Note: the PDK is modified. The flow below ran on ASAP7 with modified .lib files, in which the cells' delays, pin capacitances and power were randomly rescaled. The results are therefore not those of the original ASAP7. The other PDK files (.lef, .gds, wire RC) are unchanged.

[config.mk]
export PLATFORM = asap7
export DESIGN_NAME = rock_step_sequencer
export DESIGN_NICKNAME = d
export VERILOG_FILES = /design/src/rtl/rock_step_sequencer.sv
export SDC_FILE = /design/constraint.sdc
export NUM_CORES = 1
export LEC_CHECK = 0
export BC_NLDM_LIB_FILES = /design/modified/asap7sc7p5t_AO_RVT_FF_nldm_211120.lib /design/modified/asap7sc7p5t_INVBUF_RVT_FF_nldm_220122.lib /design/modified/asap7sc7p5t_OA_RVT_FF_nldm_211120.lib /design/modified/asap7sc7p5t_SIMPLE_RVT_FF_nldm_211120.lib /design/modified/asap7sc7p5t_SEQ_RVT_FF_nldm_220123.lib
export CAP_MARGIN = 20
export CORE_MARGIN = 2.5
export CORE_UTILIZATION = 56
export CORNER = BC
export CTS_BUF_LIST = BUFx16f_ASAP7_75t_R
export CTS_CLUSTER_SIZE = 12
export DETAILED_ROUTE_END_ITERATION = 8
export DONT_BUFFER_PORTS = 1
export HOLD_SLACK_MARGIN = 5.0
export MAX_ROUTING_LAYER = M5
export PLACE_DENSITY = 0.85
export SLEW_MARGIN = 10
export SYNTH_ARGS = -nofsm -noshare
export SYNTH_HDL_FRONTEND = slang
export SYNTH_SLANG_ARGS = --single-unit
[constraint.sdc]
# times in ps, capacitances in fF
create_clock -name FclkDff -period 160 [get_ports FclkDff]
set_input_delay 32 -clock FclkDff [delete_from_list [all_inputs] [get_ports FclkDff]]
set_output_delay 32 -clock FclkDff [all_outputs]
set_load 0.5 [all_outputs]
[src/rtl/rock_step_sequencer.sv]
// Baby-side stepping sequencer: filters the calm indication, decides Flaag/Alaag/Fhoog
// steps and emits registered, glitch-free pulses with guaranteed high and low times.
module rock_step_sequencer #(
    parameter int SETTLE_CYCLES = 1000,
    parameter int PULSE_LEN     = 2,
    parameter int CALM_SAMPLES  = 3,
    parameter int F_MAX         = 5
) (
    input  logic       FclkDff,
    input  logic       reset,
    input  logic       start,
    input  logic       abort,
    input  logic       calm_in,
    input  logic [3:0] F,
    input  logic       F0,
    input  logic       AF0,
    output logic       Alaag,
    output logic       Fhoog,
    output logic       Flaag,
    output logic       busy,
    output logic       asleep
);
    localparam int SW = $clog2(SETTLE_CYCLES + 1);
    localparam int PW = $clog2(PULSE_LEN + 1);
    localparam int CW = $clog2(CALM_SAMPLES + 1);
    localparam logic [SW-1:0] SETTLE_LOAD = SW'(SETTLE_CYCLES - 1);
    localparam logic [PW-1:0] PULSE_LOAD  = PW'(PULSE_LEN - 1);
    localparam logic [CW-1:0] CALM_FULL   = CW'(CALM_SAMPLES);
    localparam logic [3:0]    F_CEIL      = 4'(F_MAX);

    typedef enum logic [2:0] {
        ST_IDLE   = 3'd0,
        ST_SETTLE = 3'd1,
        ST_EVAL   = 3'd2,
        ST_PULSE  = 3'd3,
        ST_GAP    = 3'd4,
        ST_DONE   = 3'd5
    } state_t;

    typedef enum logic [1:0] {
        TGT_FLAAG = 2'd0,
        TGT_ALAAG = 2'd1,
        TGT_FHOOG = 2'd2
    } tgt_t;

    state_t        state_q, state_d;
    tgt_t          tgt_q, tgt_d;
    logic [SW-1:0] settle_cnt_q, settle_cnt_d;
    logic [PW-1:0] pulse_cnt_q, pulse_cnt_d;
    logic [CW-1:0] calm_cnt_q, calm_cnt_d;
    logic          abort_pend_q, abort_pend_d;
    logic          alaag_q, alaag_d;
    logic          fhoog_q, fhoog_d;
    logic          flaag_q, flaag_d;
    logic          busy_q, busy_d;
    logic          asleep_q, asleep_d;
    logic          calm_ok;

    assign calm_ok = (calm_cnt_q == CALM_FULL);

    // Next-state, counter and registered-output computation
    always_comb begin
        state_d      = state_q;
        tgt_d        = tgt_q;
        settle_cnt_d = settle_cnt_q;
        pulse_cnt_d  = pulse_cnt_q;
        abort_pend_d = abort_pend_q;

        if (!calm_in) begin
            calm_cnt_d = '0;
        end else if (calm_cnt_q != CALM_FULL) begin
            calm_cnt_d = calm_cnt_q + CW'(1);
        end else begin
            calm_cnt_d = calm_cnt_q;
        end

        case (state_q)
            ST_IDLE: begin
                if (start && !abort) begin
                    state_d      = ST_SETTLE;
                    settle_cnt_d = SETTLE_LOAD;
                end else begin
                    state_d = ST_IDLE;
                end
            end
            ST_SETTLE: begin
                if (abort) begin
                    state_d = ST_IDLE;
                end else if (settle_cnt_q == '0) begin
                    state_d = ST_EVAL;
                end else begin
                    settle_cnt_d = settle_cnt_q - SW'(1);
                end
            end
            ST_EVAL: begin
                pulse_cnt_d = PULSE_LOAD;
                if (abort) begin
                    state_d = ST_IDLE;
                end else if (calm_ok && !F0) begin
                    state_d = ST_PULSE;
                    tgt_d   = TGT_FLAAG;
                end else if (calm_ok && !AF0) begin
                    state_d = ST_PULSE;
                    tgt_d   = TGT_ALAAG;
                end else if (calm_ok) begin
                    state_d = ST_DONE;
                end else if (F < F_CEIL) begin
                    state_d = ST_PULSE;
                    tgt_d   = TGT_FHOOG;
                end else begin
                    state_d      = ST_SETTLE;
                    settle_cnt_d = SETTLE_LOAD;
                end
            end
            ST_PULSE: begin
                // abort is only remembered here; the pulse and its gap always run out
                abort_pend_d = abort_pend_q | abort;
                if (pulse_cnt_q == '0) begin
                    state_d     = ST_GAP;
                    pulse_cnt_d = PULSE_LOAD;
                end else begin
                    pulse_cnt_d = pulse_cnt_q - PW'(1);
                end
            end
            ST_GAP: begin
                if (pulse_cnt_q == '0) begin
                    abort_pend_d = 1'b0;
                    if (abort_pend_q || abort) begin
                        state_d = ST_IDLE;
                    end else begin
                        state_d      = ST_SETTLE;
                        settle_cnt_d = SETTLE_LOAD;
                    end
                end else begin
                    abort_pend_d = abort_pend_q | abort;
                    pulse_cnt_d  = pulse_cnt_q - PW'(1);
                end
            end
            ST_DONE: begin
                if (abort) begin
                    state_d = ST_IDLE;
                end else if (start) begin
                    state_d      = ST_SETTLE;
                    settle_cnt_d = SETTLE_LOAD;
                end else begin
                    state_d = ST_DONE;
                end
            end
            default: begin
                state_d = ST_IDLE;
            end
        endcase

        flaag_d  = (state_d == ST_PULSE) && (tgt_d == TGT_FLAAG);
        alaag_d  = (state_d == ST_PULSE) && (tgt_d == TGT_ALAAG);
        fhoog_d  = (state_d == ST_PULSE) && (tgt_d == TGT_FHOOG);
        busy_d   = (state_d != ST_IDLE) && (state_d != ST_DONE);
        asleep_d = (state_d == ST_DONE);
    end

    // State and output registers; reset also cuts any pulse in flight
    always_ff @(posedge FclkDff or posedge reset) begin
        if (reset) begin
            state_q      <= ST_IDLE;
            tgt_q        <= TGT_FLAAG;
            settle_cnt_q <= '0;
            pulse_cnt_q  <= '0;
            calm_cnt_q   <= '0;
            abort_pend_q <= 1'b0;
            alaag_q      <= 1'b0;
            fhoog_q      <= 1'b0;
            flaag_q      <= 1'b0;
            busy_q       <= 1'b0;
            asleep_q     <= 1'b0;
        end else begin
            state_q      <= state_d;
            tgt_q        <= tgt_d;
            settle_cnt_q <= settle_cnt_d;
            pulse_cnt_q  <= pulse_cnt_d;
            calm_cnt_q   <= calm_cnt_d;
            abort_pend_q <= abort_pend_d;
            alaag_q      <= alaag_d;
            fhoog_q      <= fhoog_d;
            flaag_q      <= flaag_d;
            busy_q       <= busy_d;
            asleep_q     <= asleep_d;
        end
    end

    assign Alaag  = alaag_q;
    assign Fhoog  = fhoog_q;
    assign Flaag  = flaag_q;
    assign busy   = busy_q;
    assign asleep = asleep_q;

endmodule

[asap7_excerpts/config.mk]
# From asap7/config.mk (excerpt)
# The design's config.mk overrides what is set with ?=.
export DONT_USE_CELLS          = *x1p*_ASAP7* *xp*_ASAP7*
export DONT_USE_CELLS          += SDF* ICG*
export IO_PLACER_H             ?= M4
export IO_PLACER_V             ?= M5
export PLACE_DENSITY ?= 0.60
export MIN_ROUTING_LAYER       ?= M2
export MIN_CLK_ROUTING_LAYER   ?= M4
export MAX_ROUTING_LAYER       ?= M7
[asap7_excerpts/tech.lef]
# From asap7/lef/asap7_tech_1x_201209.lef (excerpt)
LAYER M1
  TYPE ROUTING ;
  DIRECTION VERTICAL ;
  PITCH 0.036 ;
  WIDTH 0.018 ;
END M1
LAYER M2
  TYPE ROUTING ;
  DIRECTION HORIZONTAL ;
  WIDTH 0.018 ;
  PITCH 0.045 0.036 ;
END M2
LAYER M3
  TYPE ROUTING ;
  DIRECTION VERTICAL ;
  PITCH 0.036 ;
  WIDTH 0.018 ;
END M3
LAYER M4
  TYPE ROUTING ;
  DIRECTION HORIZONTAL ;
  PITCH 0.048 ;
  WIDTH 0.024 ;
END M4
LAYER M5
  TYPE ROUTING ;
  DIRECTION VERTICAL ;
  PITCH 0.048 ;
  WIDTH 0.024 ;
END M5
LAYER M6
  TYPE ROUTING ;
  DIRECTION HORIZONTAL ;
  PITCH 0.064 ;
  WIDTH 0.032 ;
END M6
LAYER M7
  TYPE ROUTING ;
  DIRECTION VERTICAL ;
  PITCH 0.064 ;
  WIDTH 0.032 ;
  TYPE ROUTING ;
  DIRECTION VERTICAL ;
END M7
# From asap7/lef/asap7sc7p5t_28_R_1x_220121a.lef (excerpt)
SITE asap7sc7p5t
  CLASS CORE ;
  SIZE 0.054 BY 0.270 ;
END asap7sc7p5t
[asap7_excerpts/setRC.tcl]
# From asap7/setRC.tcl (excerpt)
# Resistance in kohm and capacitance in fF, per um of wire. Final timing uses extracted values instead.
set_layer_rc -layer M2 -resistance 4.62311E-02 -capacitance 1.84542E-01
set_layer_rc -layer M3 -resistance 3.63251E-02 -capacitance 1.53955E-01
set_layer_rc -layer M4 -resistance 2.03083E-02 -capacitance 1.89434E-01
set_layer_rc -layer M5 -resistance 1.93005E-02 -capacitance 1.71593E-01
set_layer_rc -layer M6 -resistance 1.18619E-02 -capacitance 1.76146E-01
set_layer_rc -layer M7 -resistance 1.25311E-02 -capacitance 1.47030E-01
set_wire_rc -signal -resistance 3.23151E-02 -capacitance 1.73323E-01
set_wire_rc -clock -resistance 5.13971E-02 -capacitance 1.44549E-01
[asap7_excerpts/modified/cells.lib]
/* Modified .lib (not the original ASAP7 values) */
/* Excerpt of the modified library that the flow read. Cells: for some kinds of gate, the type with
   the most total area after synthesis. Some cells of the worst setup path after synthesis are
   included. Some of that path's arcs have their delay table, with only the index points near the
   path's slews and loads. The other tables are samples, cut to their first index points. All files
   have the units and conditions of the first. Everything else is left out. */
/* /design/modified/asap7sc7p5t_AO_RVT_FF_nldm_211120.lib (modified) */
library (asap7sc7p5t_AO_RVT_FF_nldm_211120) {
  delay_model : table_lookup;
  capacitive_load_unit (1,ff);
  leakage_power_unit : "1pW";
  time_unit : "1ps";
  voltage_unit : "1V";
  nom_voltage : 0.77;
  lu_table_template (delay_template_7x7_x1) {
    variable_1 : input_net_transition;
    variable_2 : total_output_net_capacitance;
  }
  power_lut_template (power_template_7x7_x1) {
    variable_1 : input_transition_time;
    variable_2 : total_output_net_capacitance;
  }
  cell (AO21x1_ASAP7_75t_R) {
    area : 0.08748;
    leakage_power () {
      value : 163.21;
    }
    pin (Y) {
      direction : output;
      function : "(A1 * A2) + (B)";
      internal_power () {
        related_pin : "B";
        when : "(!A1 * !A2)";
        rise_power (power_template_7x7_x1) {
          index_1 ("5, 10");
          index_2 ("0.72, 1.44");
          values ( \
            "0.137019, 0.143465", \
            "0.13044, 0.135744" \
          );
        }
      }
    }
    pin (A1) {
      direction : input;
      capacitance : 0.533207;
    }
    pin (A2) {
      direction : input;
      capacitance : 0.545389;
    }
    pin (B) {
      direction : input;
      capacitance : 0.545638;
    }
  }
  cell (AOI21x1_ASAP7_75t_R) {
    area : 0.11664;
    pin (Y) {
      direction : output;
      function : "(!A1 * !B) + (!A2 * !B)";
      timing () {
        related_pin : "A2";
        timing_sense : negative_unate;
        timing_type : combinational;
        cell_fall (delay_template_7x7_x1) {
          index_1 ("5, 10, 20, 40");
          index_2 ("0.36, 0.72, 1.44");
          values ( \
            "4.01842, 4.59287, 5.72874", \
            "4.62872, 5.26614, 6.46954", \
            "5.5318, 6.27532, 7.63564", \
            "6.69342, 7.62098, 9.33371" \
          );
        }
      }
    }
    pin (A1) {
      direction : input;
      capacitance : 1.06622;
    }
    pin (A2) {
      direction : input;
      capacitance : 0.937202;
    }
    pin (B) {
      direction : input;
      capacitance : 1.06779;
    }
  }
}
/* /design/modified/asap7sc7p5t_INVBUF_RVT_FF_nldm_220122.lib (modified) */
library (asap7sc7p5t_INVBUF_RVT_FF_nldm_211120) {
  lu_table_template (delay_template_7x7_x1) {
    variable_1 : input_net_transition;
    variable_2 : total_output_net_capacitance;
  }
  cell (BUFx6f_ASAP7_75t_R) {
    area : 0.1458;
    leakage_power () {
      value : 289.632;
    }
    pin (Y) {
      direction : output;
      function : "A";
      timing () {
        related_pin : "A";
        timing_sense : positive_unate;
        timing_type : combinational;
        cell_fall (delay_template_7x7_x1) {
          index_1 ("10, 20, 40");
          index_2 ("2.88, 5.76");
          values ( \
            "18.9784, 21.2774", \
            "23.3457, 25.6803", \
            "29.6137, 32.0778" \
          );
        }
      }
    }
    pin (A) {
      direction : input;
      capacitance : 1.38649;
    }
  }
  cell (INVx1_ASAP7_75t_R) {
    area : 0.04374;
    leakage_power () {
      value : 54.7952;
    }
    pin (Y) {
      direction : output;
      function : "!A";
      timing () {
        related_pin : "A";
        timing_sense : negative_unate;
        timing_type : combinational;
        cell_rise (delay_template_7x7_x1) {
          index_1 ("5, 10, 20");
          index_2 ("0.72, 1.44");
          values ( \
            "4.58177, 6.32393", \
            "5.88563, 7.80744", \
            "7.73084, 10.2836" \
          );
        }
      }
    }
    pin (A) {
      direction : input;
      capacitance : 0.635856;
    }
  }
}
/* /design/modified/asap7sc7p5t_OA_RVT_FF_nldm_211120.lib (modified) */
library (asap7sc7p5t_OA_RVT_FF_nldm_211120) {
  lu_table_template (delay_template_7x7_x1) {
    variable_1 : input_net_transition;
    variable_2 : total_output_net_capacitance;
  }
  cell (OA21x2_ASAP7_75t_R) {
    area : 0.10206;
    leakage_power () {
      value : 171.67;
    }
    pin (Y) {
      direction : output;
      function : "(A1 * B) + (A2 * B)";
      timing () {
        related_pin : "A1";
        timing_sense : positive_unate;
        timing_type : combinational;
        cell_rise (delay_template_7x7_x1) {
          index_1 ("5, 10");
          index_2 ("1.44, 2.88");
          values ( \
            "12.6241, 14.6666", \
            "13.8037, 15.8467" \
          );
        }
      }
    }
    pin (A1) {
      direction : input;
      capacitance : 0.500869;
    }
    pin (A2) {
      direction : input;
      capacitance : 0.525277;
    }
    pin (B) {
      direction : input;
      capacitance : 0.51542;
    }
  }
}
/* /design/modified/asap7sc7p5t_SIMPLE_RVT_FF_nldm_211120.lib (modified) */
library (asap7sc7p5t_SIMPLE_RVT_FF_nldm_250407) {
  lu_table_template (delay_template_7x7) {
    variable_1 : input_net_transition;
    variable_2 : total_output_net_capacitance;
  }
  power_lut_template (power_template_7x7) {
    variable_1 : input_transition_time;
    variable_2 : total_output_net_capacitance;
  }
  cell (AND3x1_ASAP7_75t_R) {
    area : 0.08748;
    cell_leakage_power : 65.1271;
    leakage_power () {
      value : 65.1271;
    }
    pin (Y) {
      direction : output;
      function : "(A * B * C)";
      internal_power () {
        related_pin : "C";
        rise_power (power_template_7x7) {
          index_1 ("5, 10, 20");
          index_2 ("0.72, 1.44, 2.88");
          values ( \
            "0.267973, 0.27525, 0.284031", \
            "0.260071, 0.267269, 0.276078", \
            "0.25274, 0.257449, 0.265296" \
          );
        }
      }
    }
    pin (A) {
      direction : input;
      capacitance : 0.489991;
    }
    pin (B) {
      direction : input;
      capacitance : 0.459335;
    }
    pin (C) {
      direction : input;
      capacitance : 0.484063;
    }
  }
  cell (AND5x2_ASAP7_75t_R) {
    area : 0.2916;
    pin (Y) {
      direction : output;
      function : "(A * B * C * D * E)";
      timing () {
        related_pin : "A";
        timing_sense : positive_unate;
        timing_type : combinational;
        cell_rise (delay_template_7x7) {
          index_1 ("20, 40");
          index_2 ("5.76, 11.52");
          values ( \
            "29.1207, 37.187", \
            "32.5985, 40.7855" \
          );
        }
      }
    }
    pin (A) {
      direction : input;
      capacitance : 0.814972;
    }
    pin (B) {
      direction : input;
      capacitance : 0.77895;
    }
    pin (C) {
      direction : input;
      capacitance : 0.802793;
    }
    pin (D) {
      direction : input;
      capacitance : 0.777818;
    }
    pin (E) {
      direction : input;
      capacitance : 0.769027;
    }
  }
  cell (NAND2x1_ASAP7_75t_R) {
    area : 0.08748;
    cell_leakage_power : 117.567;
    leakage_power () {
      value : 117.567;
    }
    pin (Y) {
      direction : output;
      function : "(!A) + (!B)";
      timing () {
        related_pin : "A";
        timing_sense : negative_unate;
        timing_type : combinational;
        cell_rise (delay_template_7x7) {
          index_1 ("5, 10");
          index_2 ("0.72, 1.44");
          values ( \
            "6.1264, 7.70819", \
            "7.42124, 9.01248" \
          );
        }
      }
    }
    pin (A) {
      direction : input;
      capacitance : 0.787655;
    }
    pin (B) {
      direction : input;
      capacitance : 0.788801;
    }
  }
  cell (NOR2x1_ASAP7_75t_R) {
    area : 0.08748;
    cell_leakage_power : 58.2586;
    leakage_power () {
      value : 58.2586;
    }
    pin (Y) {
      direction : output;
      function : "(!A * !B)";
    }
    pin (A) {
      direction : input;
      capacitance : 0.762608;
    }
    pin (B) {
      direction : input;
      capacitance : 0.772933;
    }
  }
  cell (NOR2x2_ASAP7_75t_R) {
    area : 0.1458;
    pin (Y) {
      direction : output;
      function : "(!A * !B)";
      timing () {
        related_pin : "A";
        timing_sense : negative_unate;
        timing_type : combinational;
        cell_rise (delay_template_7x7) {
          index_1 ("5, 10");
          index_2 ("1.44, 2.88, 5.76");
          values ( \
            "5.60035, 7.18148, 10.2688", \
            "6.58583, 8.22198, 11.3281" \
          );
        }
      }
    }
    pin (A) {
      direction : input;
      capacitance : 1.47582;
    }
    pin (B) {
      direction : input;
      capacitance : 1.55861;
    }
  }
  cell (OR3x1_ASAP7_75t_R) {
    area : 0.08748;
    cell_leakage_power : 149.254;
    leakage_power () {
      value : 149.254;
    }
    pin (Y) {
      direction : output;
      function : "(A) + (B) + (C)";
    }
    pin (A) {
      direction : input;
      capacitance : 0.581789;
    }
    pin (B) {
      direction : input;
      capacitance : 0.545736;
    }
    pin (C) {
      direction : input;
      capacitance : 0.575179;
    }
  }
  cell (OR4x1_ASAP7_75t_R) {
    area : 0.10206;
    pin (Y) {
      direction : output;
      function : "(A) + (B) + (C) + (D)";
      timing () {
        related_pin : "D";
        timing_sense : positive_unate;
        timing_type : combinational;
        cell_fall (delay_template_7x7) {
          index_1 ("5, 10");
          index_2 ("0.72, 1.44");
          values ( \
            "35.1588, 39.13", \
            "36.2559, 40.2242" \
          );
        }
      }
    }
    pin (A) {
      direction : input;
      capacitance : 0.584668;
    }
    pin (B) {
      direction : input;
      capacitance : 0.546144;
    }
    pin (C) {
      direction : input;
      capacitance : 0.544977;
    }
    pin (D) {
      direction : input;
      capacitance : 0.561094;
    }
  }
  cell (TIEHIx1_ASAP7_75t_R) {
    area : 0.04374;
    cell_leakage_power : 1.08106;
    leakage_power () {
      value : 1.08106;
    }
    pin (H) {
      direction : output;
      function : "1";
    }
  }
  cell (XNOR2x2_ASAP7_75t_R) {
    area : 0.16038;
    cell_leakage_power : 155.909;
    leakage_power () {
      value : 155.909;
    }
    pin (Y) {
      direction : output;
      function : "(A * B) + (!A * !B)";
      timing () {
        related_pin : "A";
        timing_sense : non_unate;
        timing_type : combinational;
        cell_rise (delay_template_7x7) {
          index_1 ("5, 10, 20");
          index_2 ("1.44, 2.88, 5.76");
          values ( \
            "20.5279, 22.7727, 26.8028", \
            "21.6718, 23.9219, 27.9479", \
            "23.6738, 25.921, 29.9574" \
          );
        }
      }
    }
    pin (A) {
      direction : input;
      capacitance : 0.725101;
    }
    pin (B) {
      direction : input;
      capacitance : 0.679608;
    }
  }
}
/* /design/modified/asap7sc7p5t_SEQ_RVT_FF_nldm_220123.lib (modified) */
library (asap7sc7p5t_SEQ_RVT_FF_nldm_220123) {
  lu_table_template (delay_template_7x7) {
    variable_1 : input_net_transition;
    variable_2 : total_output_net_capacitance;
  }
  power_lut_template (passive_power_template_7x1) {
    variable_1 : input_transition_time;
  }
  cell (DFFASRHQNx1_ASAP7_75t_R) {
    area : 0.37908;
    leakage_power () {
      value : 282.193;
    }
    pin (QN) {
      direction : output;
      function : "IQN";
      timing () {
        related_pin : "CLK";
        timing_sense : non_unate;
        timing_type : rising_edge;
        cell_rise (delay_template_7x7) {
          index_1 ("5, 10, 20");
          index_2 ("2.88, 5.76");
          values ( \
            "34.7291, 41.9875", \
            "35.8751, 43.132", \
            "37.9058, 45.1651" \
          );
        }
      }
    }
    pin (CLK) {
      direction : input;
      capacitance : 0.357238;
      internal_power () {
        when : "(!D * !RESETN * !SETN * !QN)";
        rise_power (passive_power_template_7x1) {
          index_1 ("5, 10");
          values ( \
            "0.418125, 0.412075" \
          );
        }
      }
    }
    pin (D) {
      direction : input;
      capacitance : 0.442635;
    }
    pin (RESETN) {
      direction : input;
      capacitance : 0.570065;
    }
    pin (SETN) {
      direction : input;
      capacitance : 0.826767;
    }
    ff (IQN,IQNN) {
      clear : "!SETN";
      clocked_on : "CLK";
      next_state : "!D";
      preset : "!RESETN";
    }
  }
}
The following results are with the modified .lib, not the original.
; Use of the excerpt's cells after synthesis
[synth_cells_by_type]
columns = lib_cell, count, area_um2
row1 = DFFASRHQNx1, 25, 9.477
row2 = AND3x1, 15, 1.312
row3 = AO21x1, 10, 0.875
row4 = INVx1, 20, 0.875
row5 = AOI21x1, 7, 0.816
row6 = NAND2x1, 7, 0.612
row7 = NOR2x1, 7, 0.612
row8 = OA21x2, 6, 0.612
row9 = OR3x1, 5, 0.437
row10 = XNOR2x2, 2, 0.321
row11 = OR4x1, 3, 0.306
row12 = AND5x2, 1, 0.292
row13 = BUFx6f, 2, 0.292
row14 = NOR2x2, 1, 0.146
row15 = TIEHIx1, 1, 0.044
row16 = other types (20), 43, 4.870
row17 = all cells, 155, 21.899

; Slew, load and delay along the worst setup path after synthesis
; No wires, ideal clock.
[synth_launch]
kind = reg2reg
launch_clk_at_ps = 0.0
[synth_arcs]
columns = lib_cell, arc, edge_in_out, input_slew_ps, fanout, output_load_fF, arc_delay_ps
row1 = DFFASRHQNx1, CLK to QN, rise to rise, 0.0, 8, 5.29, 39.7
row2 = AND5x2, A to Y, rise to rise, 30.9, 5, 2.51, 26.4
row3 = AND4x1, C to Y, rise to rise, 13.8, 2, 1.40, 22.5
row4 = AOI21x1, A2 to Y, rise to fall, 13.1, 1, 0.56, 5.3
row5 = OR4x1, D to Y, fall to fall, 7.0, 1, 1.38, 39.2
row6 = BUFx6f, A to Y, fall to fall, 18.5, 3, 2.25, 22.2
row7 = AND2x4, A to Y, fall to fall, 8.0, 2, 1.92, 13.0
row8 = NOR2x2, A to Y, fall to rise, 5.3, 1, 0.44, 4.6
[synth_capture]
arrival_time_ps = 172.8
t_required_ps = 149.0
slack_ps = -23.7

The following results are with the modified .lib, not the original.
==> summary.md <==
| Metric | Value |
|---|---|
| Number of global-route vias before repair | `approximately 1.4k` |
| Crit path kind | `reg -> reg` |
| Flop pwr share | `0.378` |
| Worst-path clk slew | `11 ps` |
| Cell count after synthesis | `155` |
| Tightest Pin Transition | `106 ps` |
| Finished Core Util | `0.722` |
| Overall die width | `roughly 11 um` |
| Final WL | `around 400 um` |
| PnR worst setup slack | `-21.5 ps` |
| # setup viols final | `15` |
| CTS tree | `built` |
| GP Congestion | `~0.55` |
| Via count | `between 1.5k and 2k` |
| Dpl hpwl | `309 um` |
| Post-detailed-route count of antenna-violating nets | `0` |
| Unrepaired setup endpoints after global routing | `yes` |
| Global-route wire length before repair | `~660 um` |
| Share of layout cells above drive strength 1 | `0.281` |
| Area Overhead vs Synth | `21.6%` |
| Maximum vdd drop | `~9 mV` |
| Psw | `~130 uW` |
| Largest net degree at the start of global routing | `26` |
| Die height | `between 10 and 15 um` |
| Port bufs | `0` |
| Std-Cell Rows | `22` |
| Drt pass-1 iters | `2` |
| I/O pin count | `16` |
| Detailed Route Iter0 Violations | `between 40 and 50` |
| Crit path capture type | `flip-flop` |
| Final period util | `1.13` |
| Overflow after GRT | `0` |
| GRT Util Overall | `0.0515` |
| Slew headroom | `0.668` |
| Post-synth ARST share | `1.00` |
| Fin Hold WS | `about 7 ps` |
| Worst EP required | `192 ps` |
| Clk pwr share | `0.469` |
| Flops & latches, synth | `25` |
| Cell Pwr Density | `about 23,000 nW/um2` |
| N_diodes | `0` |
| Worst Skew | `about 2.2 ps` |
| Clock buffer depth | `2` |
| Seq/Total Area, Yosys | `0.433` |
| Via/cell ratio | `approximately 6.4` |
| Initial Util | `0.594` |
| Final min period | `~180 ps` |
| Routed WL per cell | `approximately 1.6 um` |
| Mapped cell area | `about 22 um2` |
| Hold Violations, Final | `0` |
| Die ar. | `between 100 and 150 um2` |
| Nets | `~210` |
| Comb power frac | `0.153` |
| Achievable Freq | `~5500 MHz` |
| Root buffer cell | `BUFx16f` |
| CP Max Fanout | `5` |
| Core box area | `about 37 um2` |
| CP arrival | `about 210 ps` |
| Clock sinks | `25` |
| Distinct cells, synth | `35` |
| Num CTS Buffers | `3` |
| Skew-Pair Late Insertion Delay | `between 40 and 50 ps` |
| Status | `finished with violations` |
| Switching share of power | `0.208` |
| Failing checks | `negative setup slack` |
| Main synth FF type | `DFFASRHQNx1` |
| Synthesized area per cell | `between 0.1 and 0.15 um2` |
| Slew Limit Fails | `0` |
| P_int | `between 400 and 500 uW` |
| H-tree levels | `1` |
| Tightest Hold Check Type | `in -> reg` |
| Crit path launch type | `flip-flop` |
| Leakage | `roughly 0.021 uW` |
| Max-cap violations | `0` |
| DRC Markers | `0` |
| YS warnings | `1` |
critical path, stage by stage (launching register included):
cell	delay, ps
DFFASRHQNx1	41
INVx2	7
OR4x1	42
OR3x1	32
AND2x2	13
OA21x2	15
INVx2	5
AND3x2	17
power groups by stage:
stage          Sequential, uW  Clock [uW]  Combinational (uW)
4_1_cts                   232         289                93.2
6_report                  232         288                93.9
3_5_place_dp              236           0                92.2
3_3_place_gp              236           0                90.3
5_1_grt                   233         297                98.4
2_1_floorplan             239           0                74.2
cells in the mapped netlist, types with 2 or more instances:
cell type    instances  area, um2
DFFASRHQNx1         25       9.48
INVx1               20      0.875
AND3x1              15       1.31
AO21x1              10      0.875
AOI21x1              7      0.816
NAND2x1              7      0.612
NOR2x1               7      0.612
AND4x1               6      0.612
OA21x2               6      0.612
OA211x2              5      0.583
OAI21x1              5      0.583
OR3x1                5      0.437
OR2x2                4      0.350
AND2x2               3      0.262
INVx2                3      0.175
OR4x1                3      0.306
AOI211x1             2      0.350
AOI22x1              2      0.292
BUFx2                2      0.146
BUFx6f               2      0.292
XNOR2x2              2      0.321
cells in the final DEF (no fill, tap or decap), types with 2 or more instances in the layout:
| master | Yosys | layout |
|---|---|---|
| OA21x2 | 6 | 6 |
| BUFx3 | 1 | 20 |
| OAI21x1 | 5 | 5 |
| DFFASRHQNx1 | 25 | 25 |
| BUFx16f | 0 | 3 |
| OR3x1 | 5 | 5 |
| XNOR2x2 | 2 | 2 |
| OR2x2 | 4 | 4 |
| AO21x1 | 10 | 10 |
| AND2x2 | 3 | 3 |
| AND3x1 | 15 | 15 |
| OA211x2 | 5 | 5 |
| NAND2x1 | 7 | 7 |
| NOR2x1 | 7 | 6 |
| INVx1 | 20 | 20 |
| AOI22x1 | 2 | 2 |
| AOI21x1 | 7 | 7 |
| AOI211x1 | 2 | 2 |
| NOR2x2 | 1 | 2 |
| INVx2 | 3 | 4 |
| OR4x1 | 3 | 3 |
| AND4x1 | 6 | 6 |
| TIEHIx1 | 1 | 25 |
cell families (layout without fill, tap and decap cells):
family	count (synthesis)	in the layout	share of synthesized area
and+or+nand+nor	56	56	0.250
AOI/OAI and AO/OA	41	41	0.216
buffers and inverters	29	49	0.0772
DFF	25	25	0.433
xor gates and xnor gates	3	3	0.0220
other	1	25	0.00200
metrics by stage:
step | power, uW | worst slack (ps) | cells | setup TNS, ps | area, um2
2_1_floorplan | 314 | -20.9 | 179 | -107 | 23.1
5_1_grt | 628 | -25.4 | 243 | -226 | 26.6
4_1_cts | 614 | -21.0 | 243 | -134 | 26.6
3_3_place_gp | 326 | -16.3 | 237 | -95.0 | 25.4
3_5_place_dp | 328 | -21.2 | 237 | -126 | 25.4
6_report | 613 | -21.5 | 243 | -157 | 26.6
per-layer routing:
layer / vias to the layer above / global-route usage / wire, um
M7: - / - / 0
M6: 0 / - / 0
M5: 0 / 0.0141 / 21
M4: 12 / 0.0145 / 38
M3: 94 / 0.0745 / 188
M2: 846 / 0.0898 / 148
M1: 599 / - / -
sequential cells by signal (all words and copies together) (netlist names), 2 cells and up:
register      flops
settle_cnt_q     10
calm_cnt_q        2
pulse_cnt_q       2
state_q           3
tgt_q             2
worst paths after layout:
path | from | endpoint | slack, ps | depth (start not counted)
setup / recovery | state_q[0]$_DFF_PP0_ | Fhoog$_DFF_PP0_ | -22 | 7
hold / removal | F[3] | Fhoog$_DFF_PP0_ | 7 | 3
setup reg to reg | state_q[0]$_DFF_PP0_ | Fhoog$_DFF_PP0_ | -22 | 7
hold reg to reg | settle_cnt_q[9]$_DFFE_PP0P_ | settle_cnt_q[9]$_DFFE_PP0P_ | 27 | 1
max in group asynchronous | reset | state_q[0]$_DFF_PP0_ | 134 | 1
min in group asynchronous | reset | Alaag$_DFF_PP0_ | 7 | 1
area by class of cell:
type / instances / area (um2)
inverters: 23 / 1.05
flip-flops and latches: 25 / 9.48
clock inverters: 1 / 0.0583
multi-input cells: 100 / 10.7
tie cells: 25 / 1.09
well taps: 44 / 1.28
repair buffers: 22 / 1.97
fillers: 178 / 10.2
clock buffers: 3 / 0.962
timing repair:
action	CTS	global route
endpoints found under the setup margin	14	17
hold buffers	1	0
pin swaps	1	3
endpoints found under the hold margin	2	0
setup buffers	1	0
resized for setup	2	0
(Power assumes the default switching activity.)
